## config.mk

```make
export PLATFORM = ihp-sg13g2
export DESIGN_NAME = perceptron_learn
export DESIGN_NICKNAME = d
export VERILOG_FILES = /design/src/rtl/perceptron_pkg.sv /design/src/rtl/perceptron_wt_bank.sv /design/src/rtl/perceptron_learn.sv
export SDC_FILE = /design/constraint.sdc
export NUM_CORES = 1
export LEC_CHECK = 0
export BUFFER_PORTS_ARGS = -buffer_cell sg13g2_buf_2
export CORE_ASPECT_RATIO = 0.9
export CORE_MARGIN = 30
export CORE_UTILIZATION = 45
export CTS_CLUSTER_DIAMETER = 120
export DETAILED_ROUTE_END_ITERATION = 7
export PLACE_DENSITY = 0.69
export SYNTH_ARGS = -nofsm -noshare
export SYNTH_HDL_FRONTEND = slang
export SYNTH_SLANG_ARGS = --single-unit
```

## constraint.sdc

```tcl
create_clock -name clk -period 1.8 [get_ports clk]
set_input_delay 0.18 -clock clk [delete_from_list [all_inputs] [get_ports clk]]
set_output_delay 0.18 -clock clk [all_outputs]
set_load 0.02 [all_outputs]
```

## src/rtl/perceptron_pkg.sv

```systemverilog
// Shared types and helpers for the trainable perceptron: FSM state encoding,
// a constant-foldable ceil-log2 and the saturating weight-step function.
package perceptron_pkg;

   typedef enum logic [1:0] {
      IDLE   = 2'd0,
      ACCUM  = 2'd1,
      DECIDE = 2'd2,
      UPDATE = 2'd3
   } state_t;

   // Ceil-log2, usable in parameter/localparam expressions.
   function automatic int clog2(input int value);
      int r;
      r = 0;
      for (int i = 0; i < 31; i++) begin
         if ((1 << i) < value) r = i + 1;
      end
      return r;
   endfunction

   // Adds step to weight and clamps the result to the signed range of a
   // wt_w-bit word; the caller truncates the returned int to wt_w bits.
   function automatic int sat_add(input int weight, input int step, input int wt_w);
      int sum;
      int hi;
      int lo;
      sum = weight + step;
      hi  = (1 <<< (wt_w - 1)) - 1;
      lo  = -(1 <<< (wt_w - 1));
      if (sum > hi)      return hi;
      else if (sum < lo) return lo;
      else               return sum;
   endfunction

endpackage

```

## src/rtl/perceptron_wt_bank.sv

```systemverilog
// Weight register file for perceptron_learn: N_IN signed weights reset to
// WT_INIT, one read port for the serial datapath, one for observation, and a
// single write port that applies a saturating +/- step to the addressed weight.
module perceptron_wt_bank
   import perceptron_pkg::*;
#(
   parameter  int N_IN    = 8,
   parameter  int WT_W    = 8,
   parameter  int WT_INIT = 0,
   localparam int IDX_W   = clog2(N_IN)
) (
   input  logic                   clk,
   input  logic                   reset,
   input  logic [IDX_W-1:0]       i_rd_idx,
   input  logic [IDX_W-1:0]       i_obs_idx,
   input  logic                   i_we,
   input  logic [IDX_W-1:0]       i_wr_idx,
   input  logic signed [WT_W-1:0] i_step,
   output logic signed [WT_W-1:0] o_rd_wt,
   output logic signed [WT_W-1:0] o_obs_wt
);

   localparam logic signed [WT_W-1:0] WT_INIT_V = WT_W'(WT_INIT);

   logic signed [WT_W-1:0] r_wt [N_IN];
   logic signed [WT_W-1:0] w_new;
   logic signed [WT_W-1:0] w_cur;

   // Combinational reads; indices past the last weight read as zero.
   always_comb begin
      o_rd_wt  = '0;
      o_obs_wt = '0;
      w_cur    = '0;
      if (int'(i_rd_idx) < N_IN)  o_rd_wt  = r_wt[i_rd_idx];
      if (int'(i_obs_idx) < N_IN) o_obs_wt = r_wt[i_obs_idx];
      if (int'(i_wr_idx) < N_IN)  w_cur    = r_wt[i_wr_idx];
      w_new = WT_W'(sat_add(int'(w_cur), int'(i_step), WT_W));
   end

   // Weight storage: reset to WT_INIT, otherwise saturating write.
   always_ff @(posedge clk) begin
      if (!reset) begin
         for (int i = 0; i < N_IN; i++) r_wt[i] <= WT_INIT_V;
      end else if (i_we && (int'(i_wr_idx) < N_IN)) begin
         r_wt[i_wr_idx] <= w_new;
      end
   end

endmodule

```

## src/rtl/perceptron_learn.sv

```systemverilog
// Trainable single-layer perceptron. Accepts a binary feature vector over
// in_valid/in_ready, accumulates the selected weights one per cycle, applies a
// step activation against THRESH and, in training mode, runs the perceptron
// learning rule (+/-LR, saturating) over the active inputs on a misprediction.
// Optional feature macro: PERCEPTRON_BIAS_EN adds a learned bias and bias_out.
module perceptron_learn
   import perceptron_pkg::*;
#(
   parameter  int N_IN    = 8,
   parameter  int WT_W    = 8,
   parameter  int LR      = 1,
   parameter  int THRESH  = 0,
   parameter  int WT_INIT = 0,
   localparam int IDX_W   = clog2(N_IN)
) (
   input  logic                   clk,
   input  logic                   reset,
   input  logic                   in_valid,
   output logic                   in_ready,
   input  logic [N_IN-1:0]        in_vec,
   input  logic                   train,
   input  logic                   exp_res,
   output logic                   out_valid,
   output logic                   result,
   output logic                   updated,
   output logic [15:0]            err_cnt,
   input  logic [IDX_W-1:0]       wt_sel,
   output logic signed [WT_W-1:0] wt_out
`ifdef PERCEPTRON_BIAS_EN
   ,
   output logic signed [WT_W-1:0] bias_out
`endif
);

   // One spare bit beyond the worst-case sum so the accumulator never wraps.
   localparam int ACC_W = WT_W + clog2(N_IN + 1) + 1;
   localparam logic signed [ACC_W-1:0] THR_V     = ACC_W'(THRESH);
   localparam logic signed [WT_W-1:0]  LR_V      = WT_W'(LR);
   localparam logic signed [WT_W-1:0]  WT_INIT_V = WT_W'(WT_INIT);
   localparam logic [IDX_W-1:0]        LAST_IDX  = IDX_W'(N_IN - 1);

   state_t                  r_state;
   logic                    r_in_ready;
   logic [IDX_W-1:0]        r_idx;
   logic [N_IN-1:0]         r_vec;
   logic                    r_train;
   logic                    r_exp;
   logic signed [ACC_W-1:0] r_acc;
   logic                    r_result;
   logic                    r_ov_pend;
   logic                    r_out_valid;
   logic                    r_upd_pend;
   logic                    r_updated;
   logic [15:0]             r_err_cnt;

   logic signed [WT_W-1:0]  w_rd_wt;
   logic signed [ACC_W-1:0] w_wt_ext;
   logic signed [ACC_W-1:0] w_sum;
   logic signed [WT_W-1:0]  w_step;
   logic                    w_res;
   logic                    w_we;
   logic                    w_last;

   assign w_wt_ext = {{(ACC_W - WT_W){w_rd_wt[WT_W-1]}}, w_rd_wt};
   assign w_step   = r_exp ? LR_V : -LR_V;
   assign w_last   = (r_idx == LAST_IDX);
   assign w_we     = (r_state == UPDATE) && r_vec[r_idx];

`ifdef PERCEPTRON_BIAS_EN
   logic signed [WT_W-1:0]  r_bias;
   logic signed [ACC_W-1:0] w_bias_ext;

   assign w_bias_ext = {{(ACC_W - WT_W){r_bias[WT_W-1]}}, r_bias};
   assign w_sum      = r_acc + w_bias_ext;
   assign bias_out   = r_bias;

   // Bias acts as an always-active input, stepped alongside weight 0.
   always_ff @(posedge clk) begin
      if (!reset) begin
         r_bias <= WT_INIT_V;
      end else if ((r_state == UPDATE) && (r_idx == '0)) begin
         r_bias <= WT_W'(sat_add(int'(r_bias), int'(w_step), WT_W));
      end
   end
`else
   assign w_sum = r_acc;
`endif

   assign w_res = (w_sum >= THR_V);

   perceptron_wt_bank #(
      .N_IN    (N_IN),
      .WT_W    (WT_W),
      .WT_INIT (WT_INIT)
   ) u_wt_bank (
      .clk       (clk),
      .reset     (reset),
      .i_rd_idx  (r_idx),
      .i_obs_idx (wt_sel),
      .i_we      (w_we),
      .i_wr_idx  (r_idx),
      .i_step    (w_step),
      .o_rd_wt   (w_rd_wt),
      .o_obs_wt  (wt_out)
   );

   // Capture stage: latch the offered vector and its training controls.
   always_ff @(posedge clk) begin
      if ((r_state == IDLE) && in_valid) begin
         r_vec   <= in_vec;
         r_train <= train;
         r_exp   <= exp_res;
      end
   end

   // Accumulator: cleared on accept, adds the weight of each active input.
   always_ff @(posedge clk) begin
      if ((r_state == IDLE) && in_valid) begin
         r_acc <= '0;
      end else if ((r_state == ACCUM) && r_vec[r_idx]) begin
         r_acc <= r_acc + w_wt_ext;
      end
   end

   // Control FSM with registered handshake, result, pulses and error count.
   always_ff @(posedge clk) begin
      if (!reset) begin
         r_state     <= IDLE;
         r_in_ready  <= 1'b1;
         r_idx       <= '0;
         r_result    <= 1'b0;
         r_ov_pend   <= 1'b0;
         r_out_valid <= 1'b0;
         r_upd_pend  <= 1'b0;
         r_updated   <= 1'b0;
         r_err_cnt   <= '0;
      end else begin
         // Result/update pulses trail their trigger by one cycle.
         r_out_valid <= r_ov_pend;
         r_ov_pend   <= 1'b0;
         r_updated   <= r_upd_pend;
         r_upd_pend  <= 1'b0;
         case (r_state)
            IDLE: begin
               if (in_valid) begin
                  r_idx      <= '0;
                  r_in_ready <= 1'b0;
                  r_state    <= ACCUM;
               end
            end
            ACCUM: begin
               if (w_last) r_state <= DECIDE;
               else        r_idx   <= r_idx + 1'b1;
            end
            DECIDE: begin
               r_result  <= w_res;
               r_ov_pend <= 1'b1;
               if (r_train && (w_res != r_exp)) begin
                  if (r_err_cnt != 16'hFFFF) r_err_cnt <= r_err_cnt + 16'd1;
                  r_idx   <= '0;
                  r_state <= UPDATE;
               end else begin
                  r_in_ready <= 1'b1;
                  r_state    <= IDLE;
               end
            end
            UPDATE: begin
               if (w_last) begin
                  r_upd_pend <= 1'b1;
                  r_in_ready <= 1'b1;
                  r_state    <= IDLE;
               end else begin
                  r_idx <= r_idx + 1'b1;
               end
            end
            default: begin
               r_in_ready <= 1'b1;
               r_state    <= IDLE;
            end
         endcase
      end
   end

   assign in_ready  = r_in_ready;
   assign out_valid = r_out_valid;
   assign result    = r_result;
   assign updated   = r_updated;
   assign err_cnt   = r_err_cnt;

endmodule

```

# After elaboration in Yosys (flattened, before gate mapping)
# Memory sizes are Yosys's and may differ from the RTL's. A register that Yosys moved wholly into a read port is not among the register bits.
# Index checks and enable logic that the tools add are counted.
op_classes:
  order_cmp: 4
  n_addsub: 4
  n_reduce_logical: 13
  muxes: 29
  eq_ne: 12
ops:
  columns: ["op", "n"]
  rows:
  - ["2-to-1 mux 8 bit", 4]
  - ["2-to-1 mux 3 bit", 6]
  - ["adder 16 x 1 -> 16 bit (second input constant)", 1]
  - ["!= test 16 bit (second input constant)", 1]
  - ["adder 13 x 8 -> 13 bit", 1]
  - [">= comparator 13 x 1 -> 1 bit (second input constant)", 1]
  - ["!= test 2 bit (second input constant)", 6]
  - ["2-to-1 mux 1 bit", 11]
  - ["adder 8 x 8 -> 9 bit", 1]
  - ["greater-than comparator 9 x 8 -> 1 bit (second input constant)", 1]
  - ["less-than comparator 9 x 8 -> 1 bit (second input constant)", 1]
  - ["case mux 3 bit (3 select lines)", 1]
  - ["AND reduction 3 bit", 3]
  - ["2-to-1 mux 2 bit", 4]
  - ["case mux 2 bit (4 select lines)", 1]
  - ["OR reduction 8 bit", 1]
  - ["equality test 2 bit (second input constant)", 2]
  - ["logical AND 1 bit", 4]
  - ["less-than comparator 3 x 4 -> 1 bit (second input constant)", 1]
  - ["AND reduction 4 bit", 1]
  - ["adder 3 x 1 -> 3 bit (second input constant)", 1]
  - ["binary-select mux 1 bit (select 3 bit)", 1]
  - ["equality test 3 bit (second input constant)", 1]
  - ["case mux 1 bit (3 select lines)", 1]
  - ["other kinds (6)", 6]
totals:
  register_bits: 50
  input_bits: 16
  mem_count: 1
  ramBits: 64
memory_table:
  columns: ["name", "words", "width", "rd", "rd_clocked_by_memory_dff", "wr", "line_no", "text"]
  rows:
  - ["u_wt_bank.r_wt", 8, 8, 2, 1, 8, "perceptron_wt_bank.sv:25", "logic signed [WT_W-1:0] r_wt [N_IN];"]

# Depth between registers and ports, before layout
# Gate-level depths: netlist of the first run.
logic_depth:
  ltp_word: 8
  mapped_depth: 13

# Hierarchy
# A second synthesis of the first run with hierarchy kept.
hier_totals:
  hier_cells: 741
  hier_area_um2: 13683.7
modules_own_cells:
  columns: ["module", "cells_per_inst", "n_inst", "area_each_um2"]
  rows:
  - ["perceptron_wt_bank", 433, 1, 8560.0]
  - ["perceptron_learn", 308, 1, 5123.7]

# Least setup slack after synthesis of the first run
# OpenSTA, ideal clock, no wires.
synth_path:
  path_type: "register to register"
  from: "register with a tool-made name"
  to: "register r_acc[10]"
  path_slack_ns: -0.043
  path_buffers: 4
  path_stages_with_launch: 14
  synth_period_minus_slack_ns: 1.843
  t_arrival_ns: 1.721
  required_ns: 1.678
  path_cell_list: "dfrbpq_1 > buf_16 > buf_16 > mux4_1 > mux2_2 > buf_8 > o21ai_1 > or3_1 > a221oi_1 > or3_1 > buf_8 > and4_1 > nor4_2 > mux2_1"
synth_lines:
  columns: ["item", "line_no", "text"]
  rows:
  - ["end signal: assignment", "perceptron_learn.sv:121", "r_acc <= r_acc + w_wt_ext;"]
  - ["end: declaration", "perceptron_learn.sv:48", "logic signed [ACC_W-1:0] r_acc;"]

==> flow_summary.json, run 1 <==
{
  "area_contributors_post_synth": "sg13g2_dfrbpq_1, sg13g2_mux4_1, sg13g2_mux2_1",
  "cts_tree": "done",
  "pin_count": 44,
  "finish.net_count": 968,
  "final.period_utilization": 1.12,
  "startpoint_type": "flip-flop",
  "place_congestion": 0.502,
  "final_cell_area_sq_um": 16000,
  "static-leakage-power_nw": 804,
  "areaGrowthSynthToFinish_pct": 28.6,
  "most_frequent_cp_cell": "sg13g2_buf_1",
  "detail_route.wirelength_mm": 24.9,
  "worstRegToRegCells": 12,
  "estimated_wirelength_of_the_detail_placed_design_mm": 18.4,
  "core-area_sq_um": 27100,
  "max-vdd-ir-drop_v": 0.0118,
  "slew-limit-headroom": 0.837,
  "cts_num_sinks": 117,
  "setup_repair_after_global_routing_missed_its_margin": "true",
  "floorplan.initialDensity": 0.460,
  "grt_pass1_wl_mm": 38.6,
  "post-synth-top-area-fraction": 0.460,
  "hold_viol": 0,
  "seq_area_frac_synth": 0.460,
  "drv_fanout": 1,
  "finish.cell_count_without_fillers": 961,
  "worst-endpoint-arrival_ns": 2.27,
  "cpMaxStageDelayCell": "sg13g2_dfrbpq_2",
  "regToRegSetupSlack_ns": -0.22,
  "run_status": "finished with violations",
  "mean_post_synth_cell_area_sq_um": 19.0,
  "first_iter_violations": 431,
  "clock_tree.htree_level_count": 5,
  "whs_endpoint": "r_vec[0]",
  "worst_ep_required_time_ns": 2.05,
  "synth_most_common_cell": "sg13g2_dfrbpq_1",
  "total_cts_buffers": 49,
  "post-place-cells": 872,
  "setup.worst_path.end_class": "flip-flop",
  "power_per_cell_area_nw_per_um2": 478,
  "tapcell.inserted": 0,
  "post_synth_instance_area_sq_um": 12500,
  "synth_flop_cell": "sg13g2_dfrbpq_1",
  "max_cap_violations": 0,
  "timing.setup.tns_ns": -5.28,
  "worst_setup_hold_path_clk_slew_ns": 0.02,
  "port-buffer-count": 43,
  "n_antenna_cell": 0,
  "grt_antenna_before_repair": 0,
  "synth_cell_type_count": 39,
  "worstPathCellList": "buf_8 -> mux4_1 -> mux2_2 -> buf_1 -> buf_4 -> a21oi_2 -> a221oi_1 -> nand2b_2 -> buf_1 -> and4_1 -> nor4_2 -> mux2_1",
  "timing.final.ws_setup_ns": -0.217,
  "firstDrtPassIters": 4,
  "postSynthRegisterBits": 117,
  "die-height_um": 218,
  "slew_violations": 0,
  "crit-reg2reg-capture": "r_acc[10]",
  "p_total_mw": 7.66,
  "grt_start_max_net_pins": 17,
  "pre_cts_slack_ns": -0.167,
  "cts-root-buf": "sg13g2_buf_8",
  "track_usage": 0.0650,
  "holdCritPathClass": "input port to flip-flop",
  "dpl_cell_area_sq_um": 14000,
  "failed_checks": "max-fanout violations, negative setup slack",
  "report.final.setup_viol": 72,
  "drive_gt1_frac": 0.170,
  "remaining_routing_drc_violations": 0,
  "cpPeakStageDelay_ns": 0.27,
  "finalClockSkew_ns": 0.00724,
  "transition_time_at_the_pin_with_the_least_slew_margin_ns": 0.409,
  "grt_pass1_vias": 5826,
  "synth_cells": 657,
  "cp_max_fo": 6,
  "num_vias": 5643,
  "finalCriticalPeriod_ns": 2.02,
  "worstSkewPairLatency_ns": 0.37,
  "fmax_ghz": 0.496,
  "setup.worst_path.class": "flip-flop to flip-flop",
  "die_w_um": 235,
  "rows": 41,
  "wl_per_cell_um": 25.9,
  "vias_per_cell": 5.87,
  "fp.dieArea_sq_um": 51300,
  "postRouteAntennaNets": 0,
  "cts.path.max_buffers": 3,
  "number_of_warning_messages_in_the_yosys_log": 1,
  "whs_path_depth": 2,
  "globalRoute.totalOverflow": 0,
  "synth.top_cells.by_count": "sg13g2_dfrbpq_1, sg13g2_mux2_1, sg13g2_nand3_1",
  "worstHoldStart": "in_vec[0]",
  "post-synth-top-area-cell": "sg13g2_dfrbpq_1"
}
[metrics by stage]
stage                     utilization  hold WS, ns
after floorplan                     -        0.249
after global placement          0.517        0.257
after detailed placement        0.517        0.258
after CTS                       0.588      0.00102
after global routing            0.592      0.00290
final                           0.592       0.0203
[power by group]
part	switching (mW)	internal, mW	total [mW]
logic	0.187	0.201	0.388
registers	0.0235	3.57	3.60
clock network	1.03	2.65	3.68
total	1.24	6.42	7.66
[per-layer routing]
layer	global-route usage	up-vias	wire length [um]	part of all wire
Metal3	0.0992	167	10200	0.41
Metal4	0.00151	2	1030	0.041
Metal2	0.166	2551	13700	0.55
Metal5	0	-	2	0.000080
Metal1	-	2923	-	-
[cell families (layout without fill, tap and decap cells)]
kind of cell / after synthesis / after routing / share of synthesized area
AO/OA/AOI/OAI: 87 / 87 / 0.0670
XOR/XNOR: 29 / 29 / 0.0338
buffers and inverters: 76 / 264 / 0.0645
flip-flops: 117 / 117 / 0.460
multiplexers: 95 / 95 / 0.193
other: 1 / 117 / 0.000582
AND/OR/NAND/NOR: 252 / 252 / 0.181
[area by class of cell]
| class | instances | area (sq um) |
|---|---|---|
| clock buffer | 49 | 1500 |
| clock inverter | 11 | 59.9 |
| fill | 1395 | 11100 |
| inverter | 12 | 65.3 |
| multi-input combinational | 463 | 6010 |
| sequential | 117 | 5730 |
| tie | 117 | 849 |
| timing repair buffer | 192 | 1810 |
[state kept, by name (all words and copies together), names as in the netlist, 2 cells and up, named ones only]
signal and cells:
r_acc 13, u_wt_bank.r_wt 64, r_vec 8, r_idx 3
r_state 2, err_cnt 16
[placed cells by master (no fill, tap or decap), drive strengths merged, types with 34 or more instances in the layout]
cell	Yosys	final
mux4	34	34
and2	46	46
nor2	58	58
tiehi	1	117
nand2	34	34
buf	64	232
dfrbpq	117	117
mux2	61	61
o21ai	55	55
nand3	57	57
[worst max-delay path, delay by kind of cell (launching register included)]
kind / cells / cell delay, ns
buffers and inverters: 4 / 0.38
muxes: 3 / 0.58
DFF: 1 / 0.27
and+or+nand+nor: 3 / 0.43
AOI/OAI and AO/OA: 2 / 0.23
[how the worst max path moves through the flow]
| stage | start | slack, ns | to | cells after the start |
|---|---|---|---|---|
| finish | flip-flop | -0.22 | r_acc[10] | 12 |
| detailed placement | flip-flop | -0.17 | u_wt_bank.r_wt[7][6] | 10 |
| global route | flip-flop | -0.32 | r_acc[10] | 10 |
| floorplan | flip-flop | -0.02 | r_acc[10] | 13 |
| CTS | flip-flop | -0.14 | r_acc[9] | 11 |
| global placement | flip-flop | -0.11 | r_acc[12] | 13 |
[timing repair]
item	CTS	global route
resized for setup	20	14
pin swaps	17	28
endpoints found under the setup margin	72	73
setup buffers	17	20
hold endpoints to repair	9	0
hold buffers	9	0
No activity file was read; power rests on OpenSTA's default activity.
==> inputs of run 2 (changes only) <==
--- a/config.mk
+++ b/config.mk
@@ -5,12 +5,14 @@
 export SDC_FILE = /design/constraint.sdc
 export NUM_CORES = 1
 export LEC_CHECK = 0
+export ABC_AREA = 1
 export BUFFER_PORTS_ARGS = -buffer_cell sg13g2_buf_2
 export CORE_ASPECT_RATIO = 0.9
 export CORE_MARGIN = 30
 export CORE_UTILIZATION = 45
 export CTS_CLUSTER_DIAMETER = 120
 export DETAILED_ROUTE_END_ITERATION = 7
+export MAX_ROUTING_LAYER = Metal4
 export PLACE_DENSITY = 0.69
 export SYNTH_ARGS = -nofsm -noshare
 export SYNTH_HDL_FRONTEND = slang
==> run 2 against run 1 <==
Against the previous run: the run still ends with max-fanout violations, negative setup slack unresolved; first-iteration DRC count fell by 23%; die area rose by 0.49%; synthesized cell count rose by 35%; combinational power rose to 2.6 times the previous value; register-to-register slack got worse by 0.16 ns; wire length rose by 13%; setup slack got worse by 0.16 ns; power rose by 11%; non-clock buffer count rose by 87; critical path depth rose by 12; clock skew fell by 0.0020 ns; maximum frequency fell by 7.5%.
==> flow_summary.json, run 2 <==
{
  "run_status": "finished with violations",
  "failed_checks": "max-fanout violations, negative setup slack",
  "die_w_um": 236,
  "remaining_routing_drc_violations": 0,
  "synth_cells": 887,
  "synth_xor_area_frac": 0.0278,
  "largest_family_of_logic_cells_by_synthesized_area": "simple AND/OR/NAND/NOR gates",
  "worst_ep_required_time_ns": 2.04,
  "pwr-share-clk": 0.437,
  "rows": 41,
  "globalRoute.totalOverflow": 0,
  "timing.setup.tns_ns": -18.89,
  "drv_fanout": 1,
  "synthSimpleGateAreaFrac": 0.223,
  "pre_cts_slack_ns": -0.198,
  "synth.top_cells.by_count": "sg13g2_nand2_1, sg13g2_o21ai_1, sg13g2_dfrbpq_1",
  "p_sw_frac": 0.201,
  "grt_pass1_wl_mm": 43.9,
  "cts_num_sinks": 117,
  "clock_tree.htree_level_count": 5,
  "power.sequential.fraction": 0.444,
  "port-buffer-count": 43,
  "mean_post_synth_cell_area_sq_um": 14.1,
  "cts-root-buf": "sg13g2_buf_8",
  "postSynthRegisterBits": 117,
  "num_vias": 6978,
  "postRouteAntennaNets": 0,
  "finish.cell_count_without_fillers": 1296,
  "fp.dieArea_sq_um": 51500,
  "estimated_wirelength_of_the_detail_placed_design_mm": 19.9,
  "cts.path.max_buffers": 3,
  "synth_most_common_cell": "sg13g2_nand2_1",
  "dpl_cell_area_sq_um": 14600,
  "route.layer.metal2.wl_mm": 14.7,
  "combinationalPowerShare": 0.119,
  "core-area_sq_um": 27200,
  "regToRegSetupSlack_ns": -0.38,
  "worst_setup_hold_path_clk_slew_ns": 0.03,
  "post-synth-top-area-cell": "sg13g2_dfrbpq_1",
  "floorplan.initialDensity": 0.461,
  "number_of_warning_messages_in_the_yosys_log": 1,
  "transition_time_at_the_pin_with_the_least_slew_margin_ns": 0.313,
  "grt_antenna_before_repair": 0,
  "pin_count": 44,
  "cpPeakStageDelay_ns": 0.23,
  "max_cap_violations": 0,
  "final_util": 0.633,
  "worstSkewPairLatency_ns": 0.37,
  "drive_gt1_frac": 0.206,
  "total_cts_buffers": 49,
  "first_iter_violations": 332,
  "post-synth-top-area-fraction": 0.457,
  "finalCriticalPeriod_ns": 2.18,
  "most_frequent_cp_cell": "sg13g2_nand2_2",
  "synth_compound_gate_area_share": 0.173,
  "place_congestion": 0.633,
  "cp_max_fo": 7,
  "fmax_ghz": 0.459,
  "detail_route.wirelength_mm": 28.2,
  "wl_per_cell_um": 21.8,
  "seq_area_frac_synth": 0.457,
  "internal_power_mw": 6.79,
  "static-leakage-power_nw": 737,
  "routed-wl-metal4_mm": 1.37,
  "setup_repair_after_global_routing_missed_its_margin": "true",
  "largest_register": "u_wt_bank.r_wt",
  "post_synth_instance_area_sq_um": 12500,
  "largest_register_ffs": 64,
  "holdCritPathClass": "input port to flip-flop",
  "worstPathCellList": "buf_8 -> buf_2 -> nand2_2 -> nand3_1 -> nand3_1 -> buf_2 -> a21oi_2 -> o21ai_1 -> nand2_2 -> nand2_2 -> nand2_2 -> nand2_2 -> nand2_2 -> nand2_2 -> nand2_2 -> nand2_2 -> nand3_1 -> buf_2 -> nand2_2 -> nand2_2 -> o21ai_1 -> xnor2_1 -> nand2_1 -> a21oi_1",
  "grt_pass1_vias": 6953,
  "cts_tree": "done",
  "slew-limit-headroom": 0.875,
  "post-place-cells": 1161,
  "firstDrtPassIters": 4,
  "worst-endpoint-arrival_ns": 2.42,
  "finalClockSkew_ns": 0.00527,
  "timing.final.ws_setup_ns": -0.381,
  "startpoint_type": "flip-flop",
  "synth.area.mux_share": 0.0116,
  "power.net_switching_mw": 1.70,
  "top_layer": "Metal4",
  "final.period_utilization": 1.21,
  "setup.worst_path.end_class": "flip-flop",
  "max-vdd-ir-drop_v": 0.0102,
  "track_usage": 0.101,
  "detailroute.wirelength.metal3_mm": 12.1,
  "tapcell.inserted": 0,
  "layout.cells.most_common": "sg13g2_buf_1",
  "vias_per_cell": 5.38,
  "finish.net_count": 1303,
  "grt_start_max_net_pins": 17,
  "most-common-layout-cells": "sg13g2_buf_1, sg13g2_o21ai_1, sg13g2_inv_1",
  "synth_flop_cell": "sg13g2_dfrbpq_1",
  "n_antenna_cell": 0,
  "report.final.setup_viol": 73,
  "die-height_um": 218,
  "cpMaxStageDelayCell": "sg13g2_dfrbpq_2",
  "hold_viol": 0,
  "final_cell_area_sq_um": 17200,
  "synth_cell_type_count": 35,
  "power_per_cell_area_nw_per_um2": 493,
  "slew_violations": 0,
  "setup.worst_path.class": "flip-flop to flip-flop",
  "area_contributors_post_synth": "sg13g2_dfrbpq_1, sg13g2_o21ai_1, sg13g2_nand2_1",
  "areaGrowthSynthToFinish_pct": 37.3
}
-- run 2: cell count changes in the layout (fill, tap and decap cells not counted), moves of 34 or more --
cell / delta
sg13g2_mux4_1: -34
sg13g2_inv_1: +97
sg13g2_o21ai_1: +72
sg13g2_mux2_1: -46
sg13g2_nand2_2: +84
sg13g2_buf_1: +83
sg13g2_nand2_1: +40
sg13g2_and2_1: -39
sg13g2_a21oi_1: +68
-- run 2: power groups by stage --
stage                     clock [mW]  combinational [mW]  sequential [mW]
after floorplan                    0               0.572             3.77
after global placement             0               0.874             3.80
after detailed placement           0               0.885             3.80
after CTS                       3.74               0.966             3.77
after global routing            3.87                1.11             3.78
final                           3.71                1.01             3.77
-- run 2: final timing paths --
kind              from        end  depth (start not counted)
max          flip-flop  r_acc[12]                         24
min           in_valid   in_ready                          4
max reg2reg  flip-flop  r_acc[12]                         24
min reg2reg  r_ov_pend  out_valid                          2
-- run 2: logic make-up after synthesis --
kind of cell | Yosys count
xor gates and xnor gates | 24
and+or+nand+nor | 334
other | 1
buffers and inverters | 169
muxes | 8
DFF | 117
AOI/OAI and AO/OA | 234
-- run 2: critical path, delay by kind of cell (launching register included) --
family	cells	cell delay, ns
compound gates	4	0.41
xor+xnor	1	0.12
buf+inv	4	0.42
flops	1	0.23
simple gates	15	0.89
-- run 2: repair_timing --
item	4_1_cts	5_1_grt
setup buffers	58	26
setup endpoints to repair	69	88
pin swaps	9	41
hold buffers	10	1
endpoints found under the hold margin	10	1
gates resized for setup	51	65
-- run 2: cell type report --
type | count | area (sq um)
Clock buffer | 49 | 1500
Clock inverter | 11 | 59.9
Fill cell | 1428 | 10000
Inverter | 123 | 720
Multi-Input combinational cell | 600 | 5790
Sequential cell | 117 | 5740
Tie cell | 117 | 849
Timing Repair Buffer | 279 | 2560
-- run 2: through the flow --
step	hold slack (ns)	power, mW
after floorplan	0.239	4.34
after global placement	0.255	4.67
after detailed placement	0.251	4.68
after CTS	0.00322	8.48
after global routing	0.0999	8.77
final	0.104	8.49
-- run 2: routing by layer --
layer	global-route usage	up-vias
Metal5	-	-
Metal4	0.00461	0
Metal3	0.117	178
Metal2	0.175	3101
Metal1	-	3699
==> inputs of run 3 (changes only) <==
--- a/config.mk
+++ b/config.mk
@@ -5,7 +5,6 @@
 export SDC_FILE = /design/constraint.sdc
 export NUM_CORES = 1
 export LEC_CHECK = 0
-export ABC_AREA = 1
 export BUFFER_PORTS_ARGS = -buffer_cell sg13g2_buf_2
 export CORE_ASPECT_RATIO = 0.9
 export CORE_MARGIN = 30
==> run 3 against run 2 <==
Against the previous run: the run still ends with max-fanout violations, negative setup slack unresolved; flip-flop and latch count is the same; global-route usage down 1.1 points; count of clock-buffer cells in the layout is the same; critical endpoint is now r_acc[10]; largest power group is now clock; first-iteration DRC count up 25%; maximum frequency up 9.9%.
==> flow_summary.json, run 3 (synthesized netlist as in run 1, its figures left out) <==
{
  "n_antenna_cell": 0,
  "drv_fanout": 1,
  "slew_violations": 0,
  "first_iter_violations": 414,
  "wl_per_cell_um": 25.9,
  "transition_time_at_the_pin_with_the_least_slew_margin_ns": 0.421,
  "max_cap_violations": 0,
  "worst_setup_hold_path_clk_slew_ns": 0.02,
  "report.final.setup_viol": 68,
  "rows": 41,
  "vias_per_cell": 5.87,
  "cts-root-buf": "sg13g2_buf_8",
  "setup.worst_path.end_class": "flip-flop",
  "startpoint_type": "flip-flop",
  "tapcell.inserted": 0,
  "worst_ep_required_time_ns": 2.05,
  "worst-endpoint-arrival_ns": 2.24,
  "setup_repair_after_global_routing_missed_its_margin": "true",
  "pin_count": 44,
  "power_per_cell_area_nw_per_um2": 478,
  "track_usage": 0.0899,
  "cts_tree": "done",
  "holdCritPathClass": "input port to flip-flop",
  "num_vias": 5647,
  "grt_start_max_net_pins": 17,
  "detailroute.wirelength.metal3_mm": 10.1,
  "cts_num_sinks": 117,
  "estimated_wirelength_of_the_detail_placed_design_mm": 18.4,
  "most-common-layout-cells": "sg13g2_tiehi, sg13g2_dfrbpq_1, sg13g2_buf_1",
  "finalCriticalPeriod_ns": 1.98,
  "floorplan.initialDensity": 0.460,
  "grt_pass1_vias": 5847,
  "timing.setup.tns_ns": -4.82,
  "detail_route.wirelength_mm": 24.9,
  "drive_gt1_frac": 0.172,
  "max-vdd-ir-drop_v": 0.0118,
  "finalClockSkew_ns": 0.00919,
  "core-area_sq_um": 27100,
  "place_congestion": 0.624,
  "cts.path.max_buffers": 3,
  "worstSkewPairLatency_ns": 0.37,
  "remaining_routing_drc_violations": 0,
  "finish.net_count": 969,
  "grt_antenna_before_repair": 0,
  "postRouteAntennaNets": 0,
  "run_status": "finished with violations",
  "hold_viol": 0,
  "clock_tree.htree_level_count": 5,
  "fp.dieArea_sq_um": 51300,
  "timing.final.ws_setup_ns": -0.184,
  "layout.cells.most_common": "sg13g2_tiehi",
  "fmax_ghz": 0.504,
  "setup.worst_path.class": "flip-flop to flip-flop",
  "route.layer.metal2.wl_mm": 13.9,
  "largest_register": "u_wt_bank.r_wt",
  "failed_checks": "max-fanout violations, negative setup slack",
  "port-buffer-count": 43,
  "areaGrowthSynthToFinish_pct": 28.8,
  "routed-wl-metal4_um": 905,
  "cp_max_fo": 6,
  "slew-limit-headroom": 0.832,
  "firstDrtPassIters": 4,
  "die-height_um": 218,
  "total_cts_buffers": 49,
  "die_w_um": 235,
  "final.period_utilization": 1.10,
  "largest_register_ffs": 64,
  "globalRoute.totalOverflow": 0,
  "grt_pass1_wl_mm": 38.8,
  "pre_cts_slack_ns": -0.167,
  "static-leakage-power_nw": 803
}
==> run 3: path summary, 6_finish.rpt <==
check	startpoint	to	slack (ns)	cells after the start
hold reg to reg	r_upd_pend	updated	0.26	1
hold / removal	reset	r_upd_pend	0.06	3
setup / recovery	flip-flop	r_acc[10]	-0.18	12
setup reg to reg	flip-flop	r_acc[10]	-0.18	12
==> run 3: layout make-up <==
type,instances,area (sq um)
inverter,12,65.3
clock buffer,49,1500
timing repair buffer,193,1820
sequential,117,5730
clock inverter,11,59.9
tie,117,849
multi-input combinational,463,6010
fill,1394,11000
==> run 3: critical path, stage by stage, from the launching register on <==
cell and delay [ns]:
sg13g2_dfrbpq_2 0.27, sg13g2_buf_8 0.12, sg13g2_mux4_1 0.22, sg13g2_mux2_2 0.17, sg13g2_buf_1 0.09, sg13g2_buf_4 0.08, sg13g2_a21oi_2 0.09, sg13g2_a221oi_1 0.14
sg13g2_nand2b_2 0.17, sg13g2_buf_1 0.09, sg13g2_and4_1 0.09, sg13g2_nor4_2 0.16, sg13g2_mux2_1 0.18
==> run 3: per-layer routing <==
metal,up-vias,GRT usage,part of all wire
Metal1,2929,-,-
Metal5,-,-,0
Metal3,163,0.0978,0.41
Metal2,2555,0.168,0.56
Metal4,0,0.00143,0.036
==> run 3: stage by stage <==
stage               cell area, sq um  instances  total power [mW]  hold slack [ns]  utilization
floorplan                      13300        773              3.91            0.249            -
global placement               14000        872              3.97            0.257        0.517
detailed placement             14000        872              3.98            0.258        0.517
CTS                            15900        958              7.69          0.00102        0.588
global route                   16000        962              7.87           0.0392        0.593
finish                         16000        962              7.66           0.0565        0.593
==> run 3: repair_timing <==
item	CTS	global route
hold buffers	9	1
setup buffers	17	23
gates resized for setup	20	16
pin swaps	17	29
setup endpoints to repair	72	73
endpoints found under the hold margin	9	1
==> run 3: report_power, final <==
group          switching [mW]  internal [mW]  total, mW
Combinational           0.189          0.203      0.392
Sequential             0.0240           3.57       3.60
Clock                    1.03           2.65       3.68
Total                    1.24           6.42       7.66
